**config.mk**
```make
export PLATFORM = asap7
export DESIGN_NAME = uart_rx_cfg
export DESIGN_NICKNAME = d
export VERILOG_FILES = /design/src/rtl/uart_pkg.sv /design/src/rtl/uart_baud_tick.sv /design/src/rtl/uart_rx_cfg.sv
export SDC_FILE = /design/constraint.sdc
export NUM_CORES = 1
export LEC_CHECK = 0
export BUFFER_PORTS_ARGS = -buffer_cell BUFx4_ASAP7_75t_R
export CAP_MARGIN = 30
export CORE_MARGIN = 2.5
export CORE_UTILIZATION = 36
export CORNER = BC
export DETAILED_ROUTE_END_ITERATION = 8
export PLACE_DENSITY = 0.56
export RECOVER_POWER = 25
export SKIP_CTS_REPAIR_TIMING = 1
export SLEW_MARGIN = 20
export SYNTH_ARGS = -nofsm -noshare
export SYNTH_HDL_FRONTEND = slang
export SYNTH_SLANG_ARGS = --single-unit
```
**constraint.sdc**
```tcl
# times in ps, capacitances in fF
create_clock -name clk -period 346 [get_ports clk]
set_input_delay 69.2 -clock clk [delete_from_list [all_inputs] [get_ports clk]]
set_output_delay 69.2 -clock clk [all_outputs]
set_load 3 [all_outputs]
```
**src/rtl/uart_pkg.sv**
```systemverilog
// uart_pkg: shared UART types (parity mode, receiver states) and oversampling constant
package uart_pkg;
  typedef enum logic [1:0] {PAR_NONE, PAR_EVEN, PAR_ODD} parity_t;
  typedef enum logic [2:0] {S_IDLE, S_START, S_DATA, S_PARITY, S_STOP, S_WAIT_IDLE} rx_state_t;
  localparam int OVERSAMPLE = 16;
endpackage

```
**src/rtl/uart_baud_tick.sv**
```systemverilog
// uart_baud_tick: oversampling tick every CLK_FREQ/(BAUD*16) clocks; clear holds the phase at 0 (ports: clk, reset, clear, tick)
module uart_baud_tick import uart_pkg::*; #(
  parameter int CLK_FREQ = 12_000_000,
  parameter int BAUD = 9600
) (
  input  logic clk,
  input  logic reset,
  input  logic clear,
  output logic tick
);
  localparam int CLKS_PER_TICK = CLK_FREQ / (BAUD * OVERSAMPLE);
  localparam int W = CLKS_PER_TICK > 1 ? $clog2(CLKS_PER_TICK) : 1;
  logic [W-1:0] cnt;
  always_ff @(posedge clk) begin
    if (reset || clear) cnt <= '0;
    else cnt <= tick ? '0 : cnt + W'(1);
  end
  assign tick = cnt == W'(CLKS_PER_TICK - 1);
endmodule

```
**src/rtl/uart_rx_cfg.sv**
```systemverilog
// uart_rx_cfg: configurable UART receiver (ports: clk, reset, rx_in, data_ack in; data_out, data_valid, framing_error, parity_error, overrun_error, break_detect out)
module uart_rx_cfg import uart_pkg::*; #(
  parameter int CLK_FREQ = 12_000_000,
  parameter int BAUD = 9600,
  parameter int DATA_BITS = 8,
  parameter parity_t PARITY = PAR_NONE,
  parameter int STOP_BITS = 1
) (
  input  logic                 clk,
  input  logic                 reset,
  input  logic                 rx_in,
  input  logic                 data_ack,
  output logic [DATA_BITS-1:0] data_out,
  output logic                 data_valid,
  output logic                 framing_error,
  output logic                 parity_error,
  output logic                 overrun_error,
  output logic                 break_detect
);
  rx_state_t state, state_nx;
  logic sync1, rx_sync, tick;
  logic [3:0] tick_idx, bit_cnt;
  logic [1:0] votes;
  logic [DATA_BITS-1:0] shreg;
  logic par_err, stop_err, any_one;
  logic smp, mid, last_tick, last_bit, done, fe, good, load;
  uart_baud_tick #(.CLK_FREQ(CLK_FREQ), .BAUD(BAUD)) u_tick (
    .clk(clk),
    .reset(reset),
    .clear(state == S_IDLE),
    .tick(tick)
  );
  assign smp = (votes[0] & votes[1]) | (votes[0] & rx_sync) | (votes[1] & rx_sync);
  assign mid = tick && tick_idx == 4'd9;
  assign last_tick = tick && tick_idx == 4'd15;
  assign last_bit = bit_cnt == 4'(state == S_STOP ? STOP_BITS - 1 : DATA_BITS - 1);
  assign done = state == S_STOP && mid && last_bit;
  assign fe = stop_err | ~smp;
  assign good = !fe && !par_err;
  assign load = done && good && (!data_valid || data_ack);
  always_comb begin
    state_nx = state;
    case (state)
      S_IDLE:      state_nx = rx_sync ? S_IDLE : S_START;
      S_START:     state_nx = (mid && smp) ? S_IDLE : last_tick ? S_DATA : S_START;
      S_DATA:      state_nx = (last_tick && last_bit) ? (PARITY == PAR_NONE ? S_STOP : S_PARITY) : S_DATA;
      S_PARITY:    state_nx = last_tick ? S_STOP : S_PARITY;
      S_STOP:      state_nx = done ? (fe ? S_WAIT_IDLE : S_IDLE) : S_STOP;
      S_WAIT_IDLE: state_nx = rx_sync ? S_IDLE : S_WAIT_IDLE;
      default:     state_nx = S_IDLE;
    endcase
  end
  always_ff @(posedge clk) begin
    if (reset) begin
      {sync1, rx_sync} <= 2'b11;
      state <= S_IDLE;
      tick_idx <= '0;
      bit_cnt <= '0;
      votes <= '0;
      shreg <= '0;
      par_err <= 1'b0;
      stop_err <= 1'b0;
      any_one <= 1'b0;
      data_out <= '0;
      data_valid <= 1'b0;
      framing_error <= 1'b0;
      parity_error <= 1'b0;
      overrun_error <= 1'b0;
      break_detect <= 1'b0;
    end else begin
      {sync1, rx_sync} <= {rx_in, sync1};
      state <= state_nx;
      framing_error <= done && fe;
      parity_error <= done && par_err;
      overrun_error <= done && good && data_valid && !data_ack;
      break_detect <= done && !(any_one | smp);
      data_valid <= load || (data_valid && !data_ack);
      if (load) data_out <= shreg;
      if (state == S_IDLE) begin
        tick_idx <= '0;
        bit_cnt <= '0;
        par_err <= 1'b0;
        stop_err <= 1'b0;
        any_one <= 1'b0;
      end else if (tick) begin
        tick_idx <= tick_idx + 4'd1;
        if (tick_idx == 4'd7) votes[0] <= rx_sync;
        if (tick_idx == 4'd8) votes[1] <= rx_sync;
        if (mid) any_one <= any_one | smp;
        if (mid && state == S_DATA) shreg <= {smp, shreg[DATA_BITS-1:1]};
        if (mid && state == S_PARITY) par_err <= smp ^ (PARITY == PAR_ODD) ^ (^shreg);
        if (mid && state == S_STOP && !smp) stop_err <= 1'b1;
        if (last_tick) bit_cnt <= state_nx == state ? bit_cnt + 4'd1 : 4'd0;
      end
    end
  end
endmodule

```
==> impl_metrics.json, run 1 <==
{
  "status": "finished, final reports clean",
  "grt_use_total": 0.0315,
  "cts_root_buf": "BUFx2",
  "synth_most_common_cell": "DFFHQNx1",
  "power.density_nw_per_um2": 10000,
  "synth_top_area_frac": 0.415,
  "max_slew_margin": 0.702,
  "dieHeight_um": 14.5,
  "clkTransAtPathRegs_ps": 32,
  "n_antenna_cell": 0,
  "gr-total-overflow": 0,
  "grt_pass1_wl_um": 874,
  "finalInstanceArea_um2": 36.2,
  "initial_core_util": 0.375,
  "rows": 34,
  "clockBufferDepth": 2,
  "synth-main-ff-cell": "DFFHQNx1",
  "die_w_um": 14.5,
  "ios": 17,
  "synth_cells": 248,
  "ant_nets": 0,
  "totalWireLength_um": 547,
  "start_kind": "flip-flop",
  "vias": 2048,
  "fin_skew_ps": 3.82,
  "core_um2": 86.3,
  "final_core_util": 0.420,
  "slew_viol_final": 0,
  "grt_setup_unrepaired": "false",
  "grt_max_degree": 21,
  "portBuffers": 16,
  "hpwl_um": 407,
  "cpMostUsedCell": "OR4x1",
  "pre_cts_ws_ps": 101,
  "seqCellArea_um2": 13.4,
  "min_period_ps": 245,
  "p_total_mw": 0.363,
  "hold_viol": 0,
  "cap_violations": 0,
  "multi_input_area_um2": 16.3,
  "endpoint": "bit_cnt[1]",
  "p_leak_nw": 24.1,
  "cp-end-kind": "flip-flop",
  "syn_avg_cell_area_um2": 0.130,
  "yosysSeqAreaShare": 0.415,
  "cts_buffers": 5,
  "post_dp_cell_area_um2": 35.1,
  "die_area_um2": 210,
  "h-tree-depth": 2,
  "synthArstFlopShare": 0,
  "cp_slowest_cell": "DFFHQNx1",
  "crit_path_cell_trace": "OR4x1, OR3x2, OR4x1, AOI221x1, XNOR2x1, AO31x2, AND4x2",
  "nets": 265,
  "netlist_area_um2": 32.3,
  "n_fill_cell": 432,
  "synth_largest_area_cell": "DFFHQNx1",
  "insertion_delay_ps": 42,
  "hold_start": "sync1",
  "area_growth_pct": 12.1,
  "synth-seq-cells": 46,
  "synthDistinctLibCells": 31,
  "reg2reg_to": "bit_cnt[1]",
  "criticalPathCategory": "flip-flop to flip-flop",
  "fmax_mhz": 4080,
  "via_per_inst": 6.21,
  "yosys-top-cells-count": "46 x DFFHQNx1, 40 x INVx1, 21 x OA211x2",
  "fin_crit_sh": 0.709,
  "syn_nets": 252,
  "first_global_vias": 1834,
  "synthTopCellsByArea": "DFFHQNx1 41%, OA211x2 7.6%, XNOR2x2 5.5%",
  "synth.yosys.warnings": 1,
  "routabilityCongestion": 0.550,
  "r2r-start": "u_tick.cnt[0]",
  "setup_viol": 0,
  "worst_r2r_path_depth": 7,
  "cts_tree": "built",
  "cp_slowest_stage_delay_ps": 53,
  "drt_iter0_drc": 63,
  "drive_gt1_frac": 0.332,
  "cts_num_sinks": 46,
  "setup_tns_ps": 0,
  "hold_path.class": "flip-flop to flip-flop",
  "drc": 0,
  "avgRoutedWirePerCell_um": 1.66,
  "first_pass_iters": 2,
  "reg2reg_slack_ps": 101,
  "finalWorstSetupSlack_ps": 101,
  "cp.arrival_ps": 281,
  "crit_fanout": 5,
  "worst_pin_slew_ps": 95.3,
  "irDropWorstVdd_v": 0.00348,
  "crit_required_ps": 381,
  "worstSetupStartpoint": "u_tick.cnt[0]"
}
-- cells by family after synthesis --
group,Yosys count,share of synthesized area
XOR/XNOR,15,0.0749
flip-flops,46,0.415
AO/OA/AOI/OAI,47,0.161
AND/OR/NAND/NOR,90,0.269
buffers and inverters,50,0.0794
-- flip-flops by register name, indices dropped and copies added (netlist names), 2 cells and up --
register	flops
tick_idx	4
shreg	8
bit_cnt	4
state	3
data_out	8
votes	2
u_tick.cnt	7
-- per-stage QoR --
stage	hold WS, ps	instances
final	31.7	330
after detailed placement	30.7	322
after CTS	31.9	330
after global placement	30.6	322
after floorplan	30.4	248
after global routing	32.6	330
-- placed cells by master, fill, tap and decap left out, drive strengths merged --
cell / n
DFFHQN: 46
INV: 40
BUF: 24
OA211: 21
AND3: 17
NAND2: 14
AO21: 13
OR3: 13
XNOR2: 12
OR2: 11
OR4: 8
AND4: 7
AND2: 6
OA21: 6
NOR2: 6
OAI21: 4
OR5: 3
XOR2: 3
NAND3: 2
AND5: 2
NOR3: 1
AOI221: 1
AO31: 1
AOI21: 1
-- metal layers --
| metal | GRT usage | wire [µm] | vias to the layer above |
|---|---|---|---|
| M7 | 0 | 0 | - |
| M6 | 0 | 0 | 0 |
| M5 | 0.00781 | 9 | 0 |
| M4 | 0.0114 | 40 | 19 |
| M3 | 0.0566 | 242 | 93 |
| M2 | 0.0776 | 255 | 1069 |
| M1 | - | - | 867 |
-- critical path, delay by kind of cell (launching register included) --
kind | cells | cell delay, ps
compound gates | 2 | 41
xor+xnor | 1 | 20
flops | 1 | 53
simple gates | 4 | 123
-- power breakdown --
part           internal (mW)  total, mW  leakage [nW]  switching (mW)
sequential             0.200      0.201          7.53         0.00145
clock                 0.0848      0.153         0.989          0.0685
combinational        0.00320    0.00785          15.6         0.00463
-- layout make-up --
type                    count  share of cell area
multi-input cells         152               0.451
flip-flops and latches     46               0.370
well taps                  68              0.0547
inverters                  40              0.0483
repair buffers             16              0.0442
clock buffers               8              0.0318
-- how the worst min path moves through the flow --
| stage | cells past startpoint | to |
|---|---|---|
| final | 1 | rx_sync |
| after global routing | 1 | rx_sync |
| after CTS | 1 | rx_sync |
| after detailed placement | 1 | rx_sync |
| after global placement | 1 | rx_sync |
| after floorplan | 1 | rx_sync |
Note: power is estimated with default switching activity, not from simulation.
==> inputs of run 2 (changes only) <==
--- a/config.mk
+++ b/config.mk
@@ -11,7 +11,7 @@
 export CORE_UTILIZATION = 36
 export CORNER = BC
 export DETAILED_ROUTE_END_ITERATION = 8
-export PLACE_DENSITY = 0.56
+export PLACE_DENSITY = 0.58
 export RECOVER_POWER = 25
 export SKIP_CTS_REPAIR_TIMING = 1
 export SLEW_MARGIN = 20
==> constraint.sdc (replaced) <==
# times in ps, capacitances in fF
create_clock -name clk -period 203 [get_ports clk]
set_input_delay 40.6 -clock clk [delete_from_list [all_inputs] [get_ports clk]]
set_output_delay 40.6 -clock clk [all_outputs]
set_load 3 [all_outputs]
==> run 2 against run 1 <==
The flow now finishes with violations (negative setup slack). Combinational power grew to 2.6 times the previous value. First-iteration DRC count shrank 35%. Clock power grew 38%. Flip-flop and latch count is the same. Global-route usage grew 0.29 points. Critical endpoint unchanged. Count of clock-buffer cells in the layout shrank 1.
==> impl_metrics.json, run 2 (synthesis results as in run 1) <==
{
  "seqPwrFrac": 0.597,
  "drt-m2-wl_um": 284,
  "reg2reg_to": "bit_cnt[1]",
  "finalWorstSetupSlack_ps": -18.9,
  "cp.arrival_ps": 255,
  "drt_iter0_drc": 41,
  "cp_slowest_cell": "DFFHQNx1",
  "cts_root_buf": "BUFx2",
  "failed_checks": "negative setup slack",
  "worst_r2r_path_depth": 7,
  "irDropWorstVdd_v": 0.00413,
  "grt_setup_unrepaired": "true",
  "crit_required_ps": 236,
  "pre_cts_ws_ps": -22.2,
  "seqCellArea_um2": 13.4,
  "cpMostUsedCell": "OR4x1",
  "criticalPathCategory": "flip-flop to flip-flop",
  "critPathTopFamily": "simple AND/OR/NAND/NOR gates",
  "drc": 0,
  "instances_no_fill": 375,
  "multi_input_area_um2": 16.6,
  "p_leak_nw": 30.8,
  "totalWireLength_um": 609,
  "drive_gt1_frac": 0.436,
  "start_kind": "flip-flop",
  "dieHeight_um": 14.5,
  "vias": 2311,
  "final_cell_mix": "46 x DFFHQNx1, 41 x BUFx3, 38 x INVx1, 21 x OA211x2, 17 x AND3x1",
  "sw_frac_of_total": 0.213,
  "max_slew_margin": 0.729,
  "cts_tree": "built",
  "setup_viol": 5,
  "cp_slowest_stage_delay_ps": 42,
  "hold_start": "reset",
  "power_frac_comb": 0.035,
  "die_w_um": 14.5,
  "rows": 34,
  "n_fill_cell": 450,
  "crit_fanout": 3,
  "power.switching_mw": 0.122,
  "core_um2": 86.3,
  "area_growth_pct": 24.9,
  "fmax_mhz": 4510,
  "routabilityCongestion": 0.544,
  "grt_pass1_wl_um": 967,
  "hold_viol": 0,
  "gr-total-overflow": 0,
  "fin_skew_ps": 4.67,
  "reg2reg_slack_ps": -19,
  "via_per_inst": 6.16,
  "clock_power_share": 0.368,
  "die_area_um2": 210,
  "holdPathEnd": "data_valid",
  "clkTransAtPathRegs_ps": 31,
  "highest_layer": "M5",
  "worst_pin_slew_ps": 86.6,
  "first_pass_iters": 4,
  "initial_core_util": 0.375,
  "ant_nets": 0,
  "clockBufferDepth": 2,
  "hold_path.class": "primary input to flip-flop",
  "fin_crit_sh": 1.09,
  "n_antenna_cell": 0,
  "cts_num_sinks": 46,
  "route.m4.wl_um": 32,
  "reg_top3": "data_out: 8 flops, shreg: 8 flops, u_tick.cnt: 7 flops",
  "nets": 311,
  "slew_viol_final": 0,
  "hpwl_um": 456,
  "critical_path_buf_inv_count": 0,
  "r2r-start": "u_tick.cnt[2]",
  "place_inst": 364,
  "wl_m3_um": 280,
  "cp-end-kind": "flip-flop",
  "power.density_nw_per_um2": 14200,
  "hold_depth": 2,
  "status": "finished with violations",
  "ios": 17,
  "insertion_delay_ps": 42,
  "h-tree-depth": 2,
  "avgRoutedWirePerCell_um": 1.62,
  "first_global_vias": 2093,
  "min_period_ps": 222,
  "grt_use_total": 0.0344,
  "portBuffers": 16,
  "grt_max_degree": 21,
  "p_int_mw": 0.451,
  "final_common_cell": "DFFHQNx1",
  "crit_path_cell_trace": "OR4x1, OR3x2, OR4x1, AOI221x1, XNOR2x1, AO31x2, AND4x2",
  "cap_violations": 0,
  "cts_buffers": 5
}
run 2: changes by cell type in the layout (fill, tap and decap cells not counted):
cell,previous run,this run
BUFx3,0,41
BUFx6f,0,4
INVx1,40,38
INVx2,0,2
AND2x2,6,5
AND2x4,0,1
AND5x1,1,2
BUFx12,1,2
BUFx24,1,0
BUFx4f,1,0
NAND2x1,14,13
NAND2x2,0,1
run 2: worst max-delay path by stage:
stage / slack [ps] / to / cells after the start / startpoint
after CTS: -21 / bit_cnt[1] / 7 / u_tick.cnt[6]
after global routing: -25 / bit_cnt[1] / 7 / u_tick.cnt[2]
after global placement: -20 / bit_cnt[1] / 7 / u_tick.cnt[6]
after detailed placement: -22 / bit_cnt[1] / 7 / u_tick.cnt[6]
after floorplan: -34 / bit_cnt[1] / 7 / u_tick.cnt[0]
final: -19 / bit_cnt[1] / 7 / u_tick.cnt[2]
run 2: cell type report:
cell class,instances,share of cell area
Multi-Input combinational cell,153,0.411
Sequential cell,46,0.332
Timing Repair Buffer,61,0.143
Tap cell,68,0.0491
Inverter,40,0.0441
Clock buffer,7,0.0206
run 2: metal layers:
metal | GRT usage | up-vias
M1 | - | 962
M2 | 0.0839 | 1234
M3 | 0.0627 | 96
M7 | 0 | -
M5 | 0.00895 | 0
M4 | 0.0120 | 19
M6 | 0 | 0
run 2: per-stage QoR:
step | area [µm²] | utilization | TNS [ps] | hold WS, ps | total power [mW]
after floorplan | 32.5 | - | -232 | 30.4 | 0.369
final | 40.4 | 0.468 | -56.0 | 14.8 | 0.573
after global placement | 39.0 | 0.453 | -58.4 | 30.5 | 0.375
after CTS | 39.9 | 0.462 | -62.8 | 13.8 | 0.575
after global routing | 40.4 | 0.468 | -100 | 12.4 | 0.584
after detailed placement | 39.0 | 0.453 | -67.9 | 31.1 | 0.375
run 2: power by group through the flow:
stage	clock, mW	sequential [mW]	combinational (mW)
2_1_floorplan	0	0.355	0.0132
3_3_place_gp	0	0.355	0.0195
3_5_place_dp	0	0.355	0.0194
4_1_cts	0.213	0.342	0.0195
5_1_grt	0.221	0.342	0.0209
6_report	0.211	0.342	0.0202
